`src/rtl/fem_sample_packer.sv`:
```
`default_nettype none
// ============================================================================
//  Module      : fem_sample_packer
//  Description : Packs quantised GNSS front-end I/Q samples into 32-bit words
//                (1, 2 or 4 bits per sample) and delivers them through a
//                small first-word-fall-through FIFO with valid/ready.
//                Supports a per-capture word limit and counts dropped words.
//  Revision    : 1.0  initial release
// ============================================================================
module fem_sample_packer #(
   parameter int FIFO_DEPTH = 4,
   parameter int CNT_W      = 30
) (
   input  logic             clk,
   input  logic             rst,
   input  logic             start,
   input  logic [1:0]       mode,
   input  logic [CNT_W-1:0] word_limit,
   input  logic             smp_valid,
   input  logic [1:0]       smp_i,
   input  logic [1:0]       smp_q,
   output logic [31:0]      word_data,
   output logic             word_valid,
   input  logic             word_ready,
   output logic             busy,
   output logic             done,
   output logic             overflow,
   output logic [15:0]      drop_count
);

   localparam int c_PTR_W  = (FIFO_DEPTH > 1) ? $clog2(FIFO_DEPTH) : 1;
   localparam int c_FCNT_W = c_PTR_W + 1;
   localparam logic [c_FCNT_W-1:0] c_FULL  = c_FCNT_W'(FIFO_DEPTH);
   localparam logic [c_PTR_W-1:0]  c_P_ONE = c_PTR_W'(1);
   localparam logic [CNT_W-1:0]    c_W_ONE = CNT_W'(1);

   typedef enum logic [1:0] {
      S_IDLE    = 2'd0,
      S_CAPTURE = 2'd1,
      S_DRAIN   = 2'd2,
      S_DONE    = 2'd3
   } state_t;

   // Control state
   state_t             r_state;
   logic               r_busy;
   logic               r_done;
   logic [1:0]         r_mode;
   logic [CNT_W-1:0]   r_limit;
   logic [CNT_W-1:0]   r_word_cnt;
   logic               r_overflow;
   logic [15:0]        r_drop_cnt;

   // Packing datapath
   logic [4:0]         r_smp_cnt;
   logic [31:0]        r_acc;

   // FIFO storage
   logic [31:0]        r_mem [FIFO_DEPTH];
   logic [c_PTR_W-1:0] r_wr_ptr;
   logic [c_PTR_W-1:0] r_rd_ptr;
   logic [c_FCNT_W-1:0] r_fcnt;

   // Combinational helpers
   logic [31:0]        w_acc_next;
   logic [4:0]         w_last_idx;
   logic               w_smp_take;
   logic               w_word_done;
   logic               w_fifo_valid;
   logic               w_empty;
   logic               w_full;
   logic               w_pop;
   logic               w_push;
   logic               w_drop;
   logic [CNT_W-1:0]   w_word_cnt_inc;

   // New samples enter at the top and shift down, so after a full word the
   // first sample of that word sits in the least significant field.
   always_comb begin
      w_acc_next = r_acc;
      w_last_idx = 5'd31;
      case (r_mode)
         2'd1: begin
            w_acc_next = {smp_i, r_acc[31:2]};
            w_last_idx = 5'd15;
         end
         2'd2: begin
            w_acc_next = {smp_q, smp_i, r_acc[31:4]};
            w_last_idx = 5'd7;
         end
         default: begin
            w_acc_next = {smp_i[1], r_acc[31:1]};
            w_last_idx = 5'd31;
         end
      endcase
   end

   assign w_smp_take     = (r_state == S_CAPTURE) && smp_valid;
   assign w_word_done    = w_smp_take && (r_smp_cnt == w_last_idx);
   assign w_empty        = (r_fcnt == '0);
   assign w_full         = (r_fcnt == c_FULL);
   assign w_fifo_valid   = !w_empty;
   assign w_pop          = w_fifo_valid && word_ready;
   // A simultaneous pop frees a slot, so a full FIFO can still accept.
   assign w_push         = w_word_done && (!w_full || w_pop);
   assign w_drop         = w_word_done && !w_push;
   assign w_word_cnt_inc = r_word_cnt + c_W_ONE;

   // Capture control FSM with registered busy/done and overflow accounting
   always_ff @(posedge clk or posedge rst) begin
      if (rst) begin
         r_state    <= S_IDLE;
         r_busy     <= 1'b0;
         r_done     <= 1'b0;
         r_mode     <= 2'd0;
         r_limit    <= '0;
         r_word_cnt <= '0;
         r_overflow <= 1'b0;
         r_drop_cnt <= '0;
      end else begin
         r_done <= 1'b0;
         case (r_state)
            S_IDLE: begin
               if (start) begin
                  r_mode     <= (mode == 2'd3) ? 2'd0 : mode;
                  r_limit    <= word_limit;
                  r_word_cnt <= '0;
                  r_overflow <= 1'b0;
                  r_drop_cnt <= '0;
                  if (word_limit == '0) begin
                     r_state <= S_DONE;
                     r_done  <= 1'b1;
                  end else begin
                     r_state <= S_CAPTURE;
                     r_busy  <= 1'b1;
                  end
               end
            end
            S_CAPTURE: begin
               if (w_word_done) begin
                  // Dropped words still count toward the limit.
                  r_word_cnt <= w_word_cnt_inc;
                  if (w_drop) begin
                     r_overflow <= 1'b1;
                     if (r_drop_cnt != 16'hFFFF) begin
                        r_drop_cnt <= r_drop_cnt + 16'd1;
                     end
                  end
                  if (w_word_cnt_inc == r_limit) begin
                     r_state <= S_DRAIN;
                  end
               end
            end
            S_DRAIN: begin
               if (w_empty) begin
                  r_state <= S_DONE;
                  r_done  <= 1'b1;
                  r_busy  <= 1'b0;
               end
            end
            S_DONE: begin
               r_state <= S_IDLE;
            end
            default: begin
               r_state <= S_IDLE;
               r_busy  <= 1'b0;
            end
         endcase
      end
   end

   // Sample position counter and shift accumulator; a new capture restarts
   // the word so no partial word survives across captures.
   always_ff @(posedge clk or posedge rst) begin
      if (rst) begin
         r_smp_cnt <= '0;
         r_acc     <= '0;
      end else begin
         if ((r_state == S_IDLE) && start) begin
            r_smp_cnt <= '0;
         end else if (w_smp_take) begin
            r_acc     <= w_acc_next;
            r_smp_cnt <= w_word_done ? 5'd0 : (r_smp_cnt + 5'd1);
         end
      end
   end

   // FIFO pointers and occupancy
   always_ff @(posedge clk or posedge rst) begin
      if (rst) begin
         r_wr_ptr <= '0;
         r_rd_ptr <= '0;
         r_fcnt   <= '0;
      end else begin
         if (w_push) begin
            r_wr_ptr <= r_wr_ptr + c_P_ONE;
         end
         if (w_pop) begin
            r_rd_ptr <= r_rd_ptr + c_P_ONE;
         end
         case ({w_push, w_pop})
            2'b10:   r_fcnt <= r_fcnt + c_FCNT_W'(1);
            2'b01:   r_fcnt <= r_fcnt - c_FCNT_W'(1);
            default: r_fcnt <= r_fcnt;
         endcase
      end
   end

   // FIFO storage; contents only matter where the occupancy says so
   always_ff @(posedge clk) begin
      if (w_push) begin
         r_mem[r_wr_ptr] <= w_acc_next;
      end
   end

   assign word_valid = w_fifo_valid;
   assign word_data  = w_fifo_valid ? r_mem[r_rd_ptr] : 32'h0;
   assign busy       = r_busy;
   assign done       = r_done;
   assign overflow   = r_overflow;
   assign drop_count = r_drop_cnt;

endmodule
`default_nettype wire
```
`config.mk`:
```
export PLATFORM = asap7
export DESIGN_NAME = fem_sample_packer
export DESIGN_NICKNAME = d
export VERILOG_FILES = /design/src/rtl/fem_sample_packer.sv
export SDC_FILE = /design/constraint.sdc
export NUM_CORES = 1
export LEC_CHECK = 0
export BUFFER_PORTS_ARGS = -buffer_cell BUFx2_ASAP7_75t_R
export CORE_UTILIZATION = 25
export CORNER = WC
export DETAILED_ROUTE_END_ITERATION = 16
export GPL_TIMING_DRIVEN = 0
export HOLD_SLACK_MARGIN = 15.0
export PLACE_DENSITY = 0.4
export RECOVER_POWER = 100
export SYNTH_ARGS = -nofsm -noshare
export SYNTH_HDL_FRONTEND = slang
export SYNTH_SLANG_ARGS = --single-unit
```
`constraint.sdc`:
```
# times in ps, capacitances in fF
create_clock -name clk -period 640 [get_ports clk]
set_clock_uncertainty 15 [all_clocks]
set_input_delay 32 -clock clk [delete_from_list [all_inputs] [get_ports clk]]
set_output_delay 32 -clock clk [all_outputs]
set_load 5 [all_outputs]
```
==> Word-level counts from Yosys, hierarchy flattened <==
Memories as Yosys holds them, arrays and structs flattened.
Index checks and enable logic that the tools add are counted.
{ "totals": {"register_bits": 127, "ramBits": 128, "word_cells": 101, "n_memories": 1} }
{ "memory_table": {"columns": ["name", "depth", "width", "rd", "rd_clocked_by_memory_dff", "wr", "line_no", "source"], "rows": [
  ["r_mem", 4, 32, 1, 0, 1, "59", "logic [31:0] r_mem [FIFO_DEPTH];"]
]} }
{ "classes": {"addsub": 7, "n_eq_ne": 19, "n_mux": 36, "bitwise_logic": 1, "n_reduce_logical": 24} }
{ "ops": {"columns": ["operator", "count"], "rows": [
  ["2-to-1 mux 16 bit", 4],
  ["one-hot mux 32 bit (2 select lines)", 1],
  ["2-to-1 mux 30 bit", 2],
  ["one-hot mux 30 bit (2 select lines)", 1],
  ["2-to-1 mux 32 bit", 1],
  ["one-hot mux 16 bit (2 select lines)", 1],
  ["adder 30 x 1 -> 30 bit, second input constant", 1],
  ["== test 30 bit", 1],
  ["logical NOT 30 bit", 1],
  ["adder 16 x 1 -> 16 bit, second input constant", 1],
  ["!= test 16 bit, second input constant", 1],
  ["2-to-1 mux 5 bit", 3],
  ["2-to-1 mux 2 bit", 6],
  ["AND reduction 4 bit", 3],
  ["2-to-1 mux 1 bit", 11],
  ["== test 2 bit, second input constant", 5],
  ["!= test 2 bit, second input constant", 5],
  ["one-hot mux 5 bit (2 select lines)", 1],
  ["one-hot mux 2 bit (4 select lines)", 1],
  ["nonzero test 2 bit", 4],
  ["== test 2 x 1 -> 1 bit, second input constant", 3],
  ["logical AND 1 bit", 6],
  ["one-hot mux 1 bit (2 select lines)", 3],
  ["one-hot mux 3 bit (2 select lines)", 1],
  ["other kinds (15)", 20]
]} }

==> Longest topological paths before layout <==
Gate-level depths: netlist of run 1.
{ "depth": {"word_depth": 10, "depth_mapped": 12, "ltp_nobuf": 8} }

==> Worst setup path before layout of run 1 <==
No wires, ideal clock.
{ "synth_timing": {"path_kind": "reg2reg", "start": "register r_word_cnt[2]", "end": "register r_state[1]", "setup_time_ps": 34.1, "t_arrival_ps": 652.8, "t_required_ps": 590.9, "path_slack_ps": -61.9, "path_stages_with_launch": 12, "period_less_slack_ps": 701.9, "path_cell_list": "DFFASRHQNx1 > OR4x1 > BUFx3 > OR3x1 > BUFx3 > OR5x1 > BUFx3 > XNOR2x2 > AND4x1 > AND5x1 > AND5x1 > AO21x2"} }
{ "synth_between": {"elab_chain_cells": 4} }
{ "synth_rtl": {"columns": ["element", "line_no", "source"], "rows": [
  ["start, declared", "50", "logic [CNT_W-1:0] r_word_cnt;"],
  ["start signal, assigned", "142", "r_word_cnt <= w_word_cnt_inc;"],
  ["adder 30 x 1 -> 30 bit", "107", "assign w_word_cnt_inc = r_word_cnt + c_W_ONE;"],
  ["== test 30 bit", "149", "if (w_word_cnt_inc == r_limit) begin"],
  ["!= test 2 x 1 -> 1 bit (no line)", null, null],
  ["AND reduction 4 bit (no line)", null, null],
  ["end signal, assigned", "112", "r_state <= S_IDLE;"],
  ["end signal, assigned", "150", "r_state <= S_DRAIN;"],
  ["end signal, assigned", "156", "r_state <= S_DONE;"],
  ["end, declared", "45", "state_t r_state;"]
]} }
No other way between the ends.
A chain may end at the register's enable or synchronous reset.

==> Final worst setup path of run 1 <==
{ "layout_timing": {"start": "register r_word_cnt[4]", "end": "register r_state[1]"} }
The elaborated chain is that of the path after synthesis.

==> results of run 1 <==
==> cell families after synthesis <==
logic type	after synthesis	share of synthesized area [%]
compound gates	498	27.29
simple gates	440	20.00
flops	254	42.84
buf+inv	229	6.621
xor+xnor	40	3.230
other cells	1	0.02202
==> where the power goes <==
group | internal, uW | switching [uW]
registers | 543 | 101
logic | 367 | 314
clock network | 186 | 142
==> layout make-up <==
type	instances	area share, %
multi-input cells	978	41.96
repair buffers	278	8.454
tie cells	126	2.287
inverters	125	2.300
flip-flops and latches	254	35.32
well taps	261	3.159
clock buffers	31	3.038
plain buffers	100	3.328
clock inverters	1	0.1573
==> stage by stage <==
step | utilization, % | TNS [ps] | total power (uW)
3_3_place_gp | 27.70 | -6343 | 1317
3_5_place_dp | 27.84 | -6272 | 1320
5_1_grt | 30.50 | -759.3 | 1721
4_1_cts | 30.45 | -136.1 | 1666
6_report | 30.50 | -32.22 | 1655
2_1_floorplan | - | -484.9 | 1204
==> synth_stat cells (4+ instances only) <==
cell / number
XNOR2x2: 29
OR3x1: 46
AO22x1: 31
DFFHQNx1: 128
BUFx3: 7
AND5x1: 4
DFFASRHQNx1: 126
AND3x1: 19
OA21x2: 254
NOR2x1: 28
OAI22x1: 5
AND2x2: 12
OR4x1: 24
BUFx2: 97
AO21x1: 45
OAI21x1: 40
NAND2x1: 262
AOI211x1: 4
OR5x1: 11
AOI21x1: 38
AND4x1: 11
INVx1: 125
OA211x2: 71
OR2x2: 18
XOR2x2: 11
==> registers in the layout, summed over array words and instances (netlist names) <==
name and cells:
r_mode 2, r_smp_cnt 5, r_state 2, drop_count 16, r_limit 30, r_rd_ptr 2, busy 1, r_word_cnt 30
overflow 1, r_fcnt 3, r_mem 128, r_acc 31, done 1, r_wr_ptr 2
==> routing by layer <==
metal | global-route usage (%) | routed length, um | up-vias
M7 | 0 | 0 | -
M6 | 0 | 0 | 0
M5 | 0.8388 | 83 | 0
M4 | 1.361 | 286 | 62
M3 | 14.27 | 2586 | 515
M2 | 17.56 | 2402 | 8491
M1 | - | - | 5685
==> worst register-to-register path: stages, from the launching register on <==
cell         delay [ps]
DFFASRHQNx1         109
BUFx3                42
OR3x1                48
OR3x1                62
OR5x1                76
BUFx6f               35
XNOR2x2              46
AND4x1               44
AND5x1               61
AND5x2               55
AO21x2               32
==> final timing paths <==
kind	cells past startpoint	slack, ps	to
worst max-delay path	10	-18	r_state[1]$_DFFE_PP0P_
worst min-delay path	5	16	r_word_cnt[12]$_DFFE_PP0P_
worst max register to register	10	-18	r_state[1]$_DFFE_PP0P_
worst min register to register	1	71	overflow$_DFFE_PP0P_
max in group asynchronous	9	94	drop_count[10]$_DFFE_PP0P_
min in group asynchronous	7	64	r_acc[7]$_DFFE_PP0P_
==> repair_timing <==
item                                    4_1_cts  5_1_grt
gates resized for setup                      36       16
setup buffers                                21       24
pin swaps                                     5       14
endpoints found under the hold margin       125        0
hold buffers                                139        0
endpoints found under the setup margin      145      114
==> impl_metrics.toml, run 1 <==
[route]
vias_per_cell = 6.849
routedWlPerCell_um = 2.488
drcViolationCount = 0
drtPass1Iterations = 4
drt_wl_total_um = 5360
antenna_left = 0
drt_iter0_markers = 315
via_count = 14750

[job]
maxCapViolCount = 0

[worst_setup_path]
critPathSlowestCell = "DFFASRHQNx1"
cp_max_fo = 6
cp_cell_sequence = "BUFx3, OR3x1, OR3x1, OR5x1, BUFx6f, XNOR2x2, AND4x1, AND5x1, AND5x2, AO21x2"
worstPathRequired_ps = 720
path_buf_inv = 2
worst_ep_arrival_time_ps = 738
critPathLaunch = "r_word_cnt[4]$_DFFE_PP0P_"
cp_common_cell = "OR3x1"
r2r_start = "r_word_cnt[4]$_DFFE_PP0P_"
cp-start-kind = "flip-flop"
cpLargestDelayFamily = "simple AND/OR/NAND/NOR gates"
cpPeakStageDelay_ps = 109
end_kind = "flip-flop"
worstSetupPathType = "reg -> reg"

[synthesis]
synth_cell_type_count = 38
yosysTopAreaCellShare_pct = 24.05
synth_seq_cells = 254
syn-mean-instance-area_sq_um = 0.1359
yosys_warnings = 1
syn_inst = 1462
netlist_area_sq_um = 198.6
ys.flop_type = "DFFHQNx1"
synth_area_leaders = "DFFASRHQNx1 (24%), DFFHQNx1 (19%), OA21x2 (13%)"
synth-seq-area-share_pct = 42.84
synth_top_area_cell = "DFFASRHQNx1"
async_reset_ff_share_pct = 49.61

[run_status]
status = "finished, violations left"
violations = "slew limit, setup timing"

[clock_tree]
cts.path.max_buffers = 3
clkLatencyLatePin_ps = 129
ctsRootBufferMaster = "BUFx8"
clock_sinks = 254
path_clk_slew_ps = 22
numCtsBuffers = 18
htreeDepth = 1
cts_tree = "built"

[timing]
slew_violations = 12
rsz0062_at_grt = "yes"
hold_slack_ps = 16.11
tightest_slew_ps = 322.2
setup_viol = 2
setup_slack_ps = -18.47
maxSlewHeadroom_pct = -0.6994
finalCritPeriodShare_pct = 102.9
min_period_ps = 658.5
final_hold_viol_count = 0
clock.fmax_mhz = 1519

[layout]
instances_no_fill = 2154
post_route_cells_drive_above_1_share_pct = 43.42
final_cell_mix = "BUFx2 (363), NAND2x1 (261), OA21x2 (254), DFFHQNx1 (128)"
fill_cells = 3746
fin_nets = 1922
seq_area_sq_um = 85.09
layout_commonest_cell = "BUFx2"
multi_input_area_sq_um = 101.1
syn_to_final_growth_pct = 21.30
finalInstanceArea_sq_um = 240.9
diodes = 0

[grt]
grt-ovfl-total = 0
grt_max_degree = 45
grt_pass1_vias = 13390
grtUsageTotal_pct = 7.020
grt_pass1_wl_um = 7971

[pwr]
p_leak_uw = 2.721
vdd_drop_max_mv = 1.841
power.density_mw_per_mm2 = 6869

[place]
dp.cells = 1942
place_ws_ps = -100.6
io_buffers = 91
gp_congestion = 0.5401
dp_hpwl_um = 3704
dpl_cell_area_sq_um = 219.9

[floorplan]
core_sq_um = 790.0
die_x_um = 30.19
start_util_pct = 25.14
ioPinCount = 93
rows = 104
dieArea_sq_um = 911.2
die_h_um = 30.19

[worst_hold_path]
hold_path_class = "in -> reg"
worstHoldStart = "start"
Power figures use the tool's default switching activity.
==> inputs of run 2 (changes only) <==
--- a/config.mk
+++ b/config.mk
@@ -6,12 +6,13 @@
 export NUM_CORES = 1
 export LEC_CHECK = 0
 export BUFFER_PORTS_ARGS = -buffer_cell BUFx2_ASAP7_75t_R
-export CORE_UTILIZATION = 25
+export CORE_MARGIN = 0.75
+export CORE_UTILIZATION = 45
 export CORNER = WC
 export DETAILED_ROUTE_END_ITERATION = 16
 export GPL_TIMING_DRIVEN = 0
 export HOLD_SLACK_MARGIN = 15.0
-export PLACE_DENSITY = 0.4
+export PLACE_DENSITY = 0.63
 export RECOVER_POWER = 100
 export SYNTH_ARGS = -nofsm -noshare
 export SYNTH_HDL_FRONTEND = slang
==> constraint.sdc (replaced) <==
# times in ps, capacitances in fF
create_clock -name clk -period 640 [get_ports clk]
set_clock_uncertainty 15 [all_clocks]
set_input_delay 128 -clock clk [delete_from_list [all_inputs] [get_ports clk]]
set_output_delay 128 -clock clk [all_outputs]
set_load 5 [all_outputs]
==> run 2 against run 1 <==
The run still ends with slew limit, setup timing unresolved. Cell count decreased by 8.6%. Design area down 3.2%. Non-clock buffer count fell by 109. Clock-buffer cell count grew 28. Total power rose by 2.4%. Global-route usage rose by 3.6 points. Die area fell by 44%. Core utilization is 23 points higher. Combinational power grew 7.3%.
==> impl_metrics.toml, run 2 (same netlist as run 1, synthesis figures left out) <==
[pwr]
clkPwrFrac_pct = 19.0
swShare_pct = 32.78
fin_total_pwr_uw = 1694
p_leak_uw = 2.711
power.switching_uw = 555.4
p_int_uw = 1136
vdd_drop_max_mv = 3.767
combPwrFrac_pct = 43.2
p_seq_share_pct = 37.8
power.density_mw_per_mm2 = 7267

[worst_setup_path]
worstPathRequired_ps = 734
cpLargestDelayFamily = "simple AND/OR/NAND/NOR gates"
cp-start-kind = "flip-flop"
path_buf_inv = 2
worstSetupPathType = "reg -> reg"
cpPeakStageDelay_ps = 89
cp_cell_sequence = "BUFx3, OR4x1, OR4x2, OR3x1, BUFx3, XNOR2x2, OA211x2, OAI21x1, AND5x2, AO21x2"
critPathSlowestCell = "DFFASRHQNx1"
end_kind = "flip-flop"
cp_common_cell = "BUFx3"
cp_max_fo = 10
worst_ep_arrival_time_ps = 745

[clock_tree]
cts.path.max_buffers = 3
path_clk_slew_ps = 22
htreeDepth = 2
numCtsBuffers = 35
ctsRootBufferMaster = "BUFx4"
cts_tree = "built"
clkLatencyLatePin_ps = 142
clock_sinks = 254

[layout]
syn_to_final_growth_pct = 17.40
diodes = 0
reg_top3 = "r_mem (128), r_acc (31)"
finalInstanceArea_sq_um = 233.2
fin_nets = 1830
layout_commonest_cell = "NAND2x1"
post_route_cells_drive_above_1_share_pct = 40.83
largest_register_ff_count = 128
final_cell_mix = "NAND2x1 (261), OA21x2 (254), BUFx2 (217), DFFHQNx1 (128)"
top_register = "r_mem"

[route]
drt_wl_total_um = 4496
drtPass1Iterations = 4
via_count = 14420
vias_per_cell = 7.325
drcViolationCount = 0
antenna_left = 0
drt_iter0_markers = 279
routedWlPerCell_um = 2.283

[timing]
setup_slack_ps = -10.60
setup_tns_ps = -10.60
min_period_ps = 650.6
maxSlewHeadroom_pct = -22.04
clock.fmax_mhz = 1537
tightest_slew_ps = 390.5
rsz0062_at_grt = "yes"
final_hold_viol_count = 0
slew_violations = 109
setup_viol = 1
finalCritPeriodShare_pct = 101.7

[floorplan]
ioPinCount = 93
dieArea_sq_um = 506.7
die_x_um = 22.51
start_util_pct = 45.60
rows = 77
die_h_um = 22.51
core_sq_um = 435.6

[place]
io_buffers = 91
place_ws_ps = -97.21
gp_congestion = 0.5740
dp_hpwl_um = 3107
dpl_cell_area_sq_um = 216.6

[job]
maxCapViolCount = 0

[grt]
grt_max_degree = 57
grt_pass1_wl_um = 6905
grtUsageTotal_pct = 10.59
grt_pass1_vias = 13090
grt-ovfl-total = 0

[worst_hold_path]
hold_path_class = "in -> reg"

[run_status]
violations = "slew limit, setup timing"
status = "finished, violations left"
run 2: changes by cell type in the layout (fill, tap and decap cells not counted), sizes merged:
cell     previous run  this run
BUF               409       328
INV               125       129
CKINVDC             1         0
run 2: what timing repair did:
| item | CTS | global route |
|---|---|---|
| hold buffers | 23 | 0 |
| setup buffers | 26 | 27 |
| gates resized for setup | 60 | 85 |
| setup endpoints to repair | 178 | 151 |
| gates cloned | 1 | 1 |
| hold endpoints to repair | 46 | 0 |
| pin swaps | 5 | 9 |
run 2: routing by layer:
| metal | wire (um) | track usage [%] |
|---|---|---|
| M2 | 1775 | 24.99 |
| M3 | 2302 | 22.36 |
| M4 | 332 | 2.419 |
| M5 | 86 | 1.723 |
| M6 | 0 | 0 |
| M7 | 0 | 0 |
run 2: per-stage QoR:
stage	hold slack [ps]	util [%]	cells
after global routing	15.94	53.53	1969
after global placement	71.00	49.51	1832
after detailed placement	71.54	49.73	1834
after floorplan	66.87	-	1587
after CTS	19.66	52.89	1946
final	25.58	53.53	1969
run 2: power by group through the flow:
stage                     Combinational (uW)  Sequential [uW]  Clock, uW
final                                    732              640        322
after detailed placement                 651              658          0
after global routing                     764              648        339
after global placement                   645              657          0
after CTS                                686              645        325
after floorplan                          559              646          0
run 2: final timing paths:
check | start | end | slack, ps | cells past startpoint
setup reg to reg | r_word_cnt[19]$_DFFE_PP0P_ | r_state[1]$_DFFE_PP0P_ | -11 | 10
max in group asynchronous | rst | r_acc[6]$_DFFE_PP0P_ | 162 | 5
hold reg to reg | overflow$_DFFE_PP0P_ | overflow$_DFFE_PP0P_ | 70 | 1
hold / removal | mode[1] | r_mode[1]$_DFFE_PP0P_ | 26 | 4
setup / recovery | r_word_cnt[19]$_DFFE_PP0P_ | r_state[1]$_DFFE_PP0P_ | -11 | 10
min in group asynchronous | rst | drop_count[3]$_DFFE_PP0P_ | 125 | 4
run 2: tightest hold or removal path, cell delays in order:
cell,delay (ps)
BUFx2,23
INVx1,15
OR3x1,26
OAI21x1,11
run 2: final cells by class:
cell class,instances,area [sq um]
sequential,254,85.09
tap,154,4.491
clock buffer,59,8.267
inverter,125,5.482
multi-input combinational,978,101.0
buffer,98,8.690
fill,2344,202.4
tie,126,5.511
clock inverter,4,0.2479
timing repair buffer,171,14.42
==> inputs of run 3 (changes only) <==
--- a/config.mk
+++ b/config.mk
@@ -6,6 +6,7 @@
 export NUM_CORES = 1
 export LEC_CHECK = 0
 export BUFFER_PORTS_ARGS = -buffer_cell BUFx2_ASAP7_75t_R
+export CORE_ASPECT_RATIO = 2
 export CORE_MARGIN = 0.75
 export CORE_UTILIZATION = 45
 export CORNER = WC
==> run 3 against run 2 <==
The run still ends with slew limit, setup timing unresolved. Core utilization fell by 1.1 points. Wire length rose by 2.9%. Worst hold slack improved by 1.7 ps. Critical endpoint unchanged. Critical path depth fell by 1. Largest power group unchanged.
==> impl_metrics.toml, run 3 (same netlist as run 1, synthesis figures left out) <==
[worst_setup_path]
r2r_start = "r_word_cnt[7]$_DFFE_PP0P_"
ff2ff_path_depth = 9
cp-start-kind = "flip-flop"
end_kind = "flip-flop"
cp_max_fo = 5
worstSetupPathType = "reg -> reg"
worst_ep_arrival_time_ps = 743
critPathLaunch = "r_word_cnt[7]$_DFFE_PP0P_"
worstPathRequired_ps = 710
r2r_setup_slack_ps = -33
reg2reg_to = "r_state[1]$_DFFE_PP0P_"

[timing]
rsz0062_at_grt = "yes"
slew_violations = 66
setup_viol = 11
setup_slack_ps = -33.23
maxSlewHeadroom_pct = -94.00
clock.fmax_mhz = 1485
final_hold_viol_count = 0
finalCritPeriodShare_pct = 105.2
setup_tns_ps = -147.5
tightest_slew_ps = 620.8
min_period_ps = 673.2

[clock_tree]
cts_tree = "built"
cts.path.max_buffers = 3
clock_sinks = 254
htreeDepth = 1
numCtsBuffers = 15
clkLatencyLatePin_ps = 119
path_clk_slew_ps = 28
ctsRootBufferMaster = "BUFx8"

[route]
dr_wl_m4_um = 243
antenna_left = 0
drcViolationCount = 0
wl_m3_um = 2821
drtPass1Iterations = 3
via_count = 13970
m2_length_um = 1461
routedWlPerCell_um = 2.342
drt_iter0_markers = 286
vias_per_cell = 7.075
drt_wl_total_um = 4626

[layout]
reg_top3 = "r_mem (128), r_acc (31)"
fill_cells = 2387
diodes = 0
final_cell_mix = "NAND2x1 (261), OA21x2 (254), BUFx2 (226), DFFHQNx1 (128)"
largest_register_ff_count = 128
top_register = "r_mem"
instances_no_fill = 1975
fin_nets = 1790
syn_to_final_growth_pct = 15.04
layout_commonest_cell = "NAND2x1"
post_route_cells_drive_above_1_share_pct = 39.04
finalInstanceArea_sq_um = 228.5

[pwr]
p_int_uw = 1053
p_seq_share_pct = 40.2
vdd_drop_max_mv = 3.021
p_leak_uw = 2.552
combPwrFrac_pct = 42.9
fin_total_pwr_uw = 1599
swShare_pct = 33.98
power.density_mw_per_mm2 = 7000
clkPwrFrac_pct = 16.9
power.switching_uw = 543.4

[place]
dp_hpwl_um = 3505
io_buffers = 91
place_ws_ps = -114.6
dp.cells = 1898
gp_congestion = 0.5780
dpl_cell_area_sq_um = 218.5

[worst_hold_path]
worstHoldStart = "word_limit[12]"
min_to = "r_limit[12]$_DFFE_PP0P_"
hold_path_class = "in -> reg"
whs_path_depth = 2

[floorplan]
die_h_um = 31.21
start_util_pct = 45.61
core_sq_um = 435.4
die_x_um = 16.36
rows = 109
ioPinCount = 93
dieArea_sq_um = 510.4

[grt]
grt_pass1_vias = 13210
grtUsageTotal_pct = 10.97
grt_max_degree = 46
grt_pass1_wl_um = 7097
grt-ovfl-total = 0

[job]
maxCapViolCount = 0

[run_status]
status = "finished, violations left"
violations = "slew limit, setup timing"
[run 3: cell types whose count changed in the layout (fill, tap and decap cells not counted), moves of 4 or more]
cell	change
BUFx4f	-5
BUFx2	+9
BUFx6f	-20
BUFx4	-7
BUFx3	-18
BUFx8	-29
BUFx16f	+12
BUFx12f	-4
[run 3: layout make-up]
type	instances	area, sq um	share of cell area (%)
Tap cell	218	6.357	2.782
Timing Repair Buffer	149	11.04	4.830
Sequential cell	254	85.09	37.24
Clock buffer	18	5.190	2.272
Multi-Input combinational cell	978	100.9	44.15
Clock inverter	7	0.7727	0.3382
Buffer	100	8.179	3.580
Tie cell	126	5.511	2.412
Inverter	125	5.482	2.399
[run 3: critical path: stages, from the launching register on]
cell and delay, ps:
DFFASRHQNx1 114, OR4x1 76, OR3x2 74, OR5x1 82, BUFx6f 35, XNOR2x2 46
AND4x1 41, AND5x1 57, AND5x2 60, AO21x2 35
[run 3: routing by layer]
layer / global-route usage (%) / share of wire (%) / up-vias
M4: 1.331 / 5.3 / 64
M2: 20.27 / 32 / 7953
M7: 0 / 0 / -
M5: 1.947 / 2.1 / 0
M3: 28.43 / 61 / 540
M6: 0 / 0 / 0
M1: - / - / 5417
[run 3: power by group through the flow]
stage	Combinational (uW)	Clock, uW	Sequential, uW
final	686	271	642
after global routing	719	284	650
after CTS	675	275	645
after detailed placement	653	0	658
after global placement	647	0	657
after floorplan	559	0	646
[run 3: metrics by stage]
stage / utilization (%) / hold slack [ps]
global route: 52.47 / 21.89
floorplan: - / 66.87
finish: 52.47 / 27.28
global placement: 49.96 / 72.52
CTS: 52.27 / 21.69
detailed placement: 50.17 / 73.65
[run 3: how the worst max path moves through the flow]
stage | end | cells past startpoint
global route | r_state[1]$_DFFE_PP0P_ | 10
finish | r_state[1]$_DFFE_PP0P_ | 9
detailed placement | r_state[1]$_DFFE_PP0P_ | 11
floorplan | r_state[1]$_DFFE_PP0P_ | 12
CTS | r_state[1]$_DFFE_PP0P_ | 12
global placement | r_state[1]$_DFFE_PP0P_ | 11
[run 3: timing repair]
action	in CTS	in global routing
setup endpoints to repair	178	47
setup buffers	31	25
pin swaps	4	9
hold buffers	0	0
resized for setup	25	21
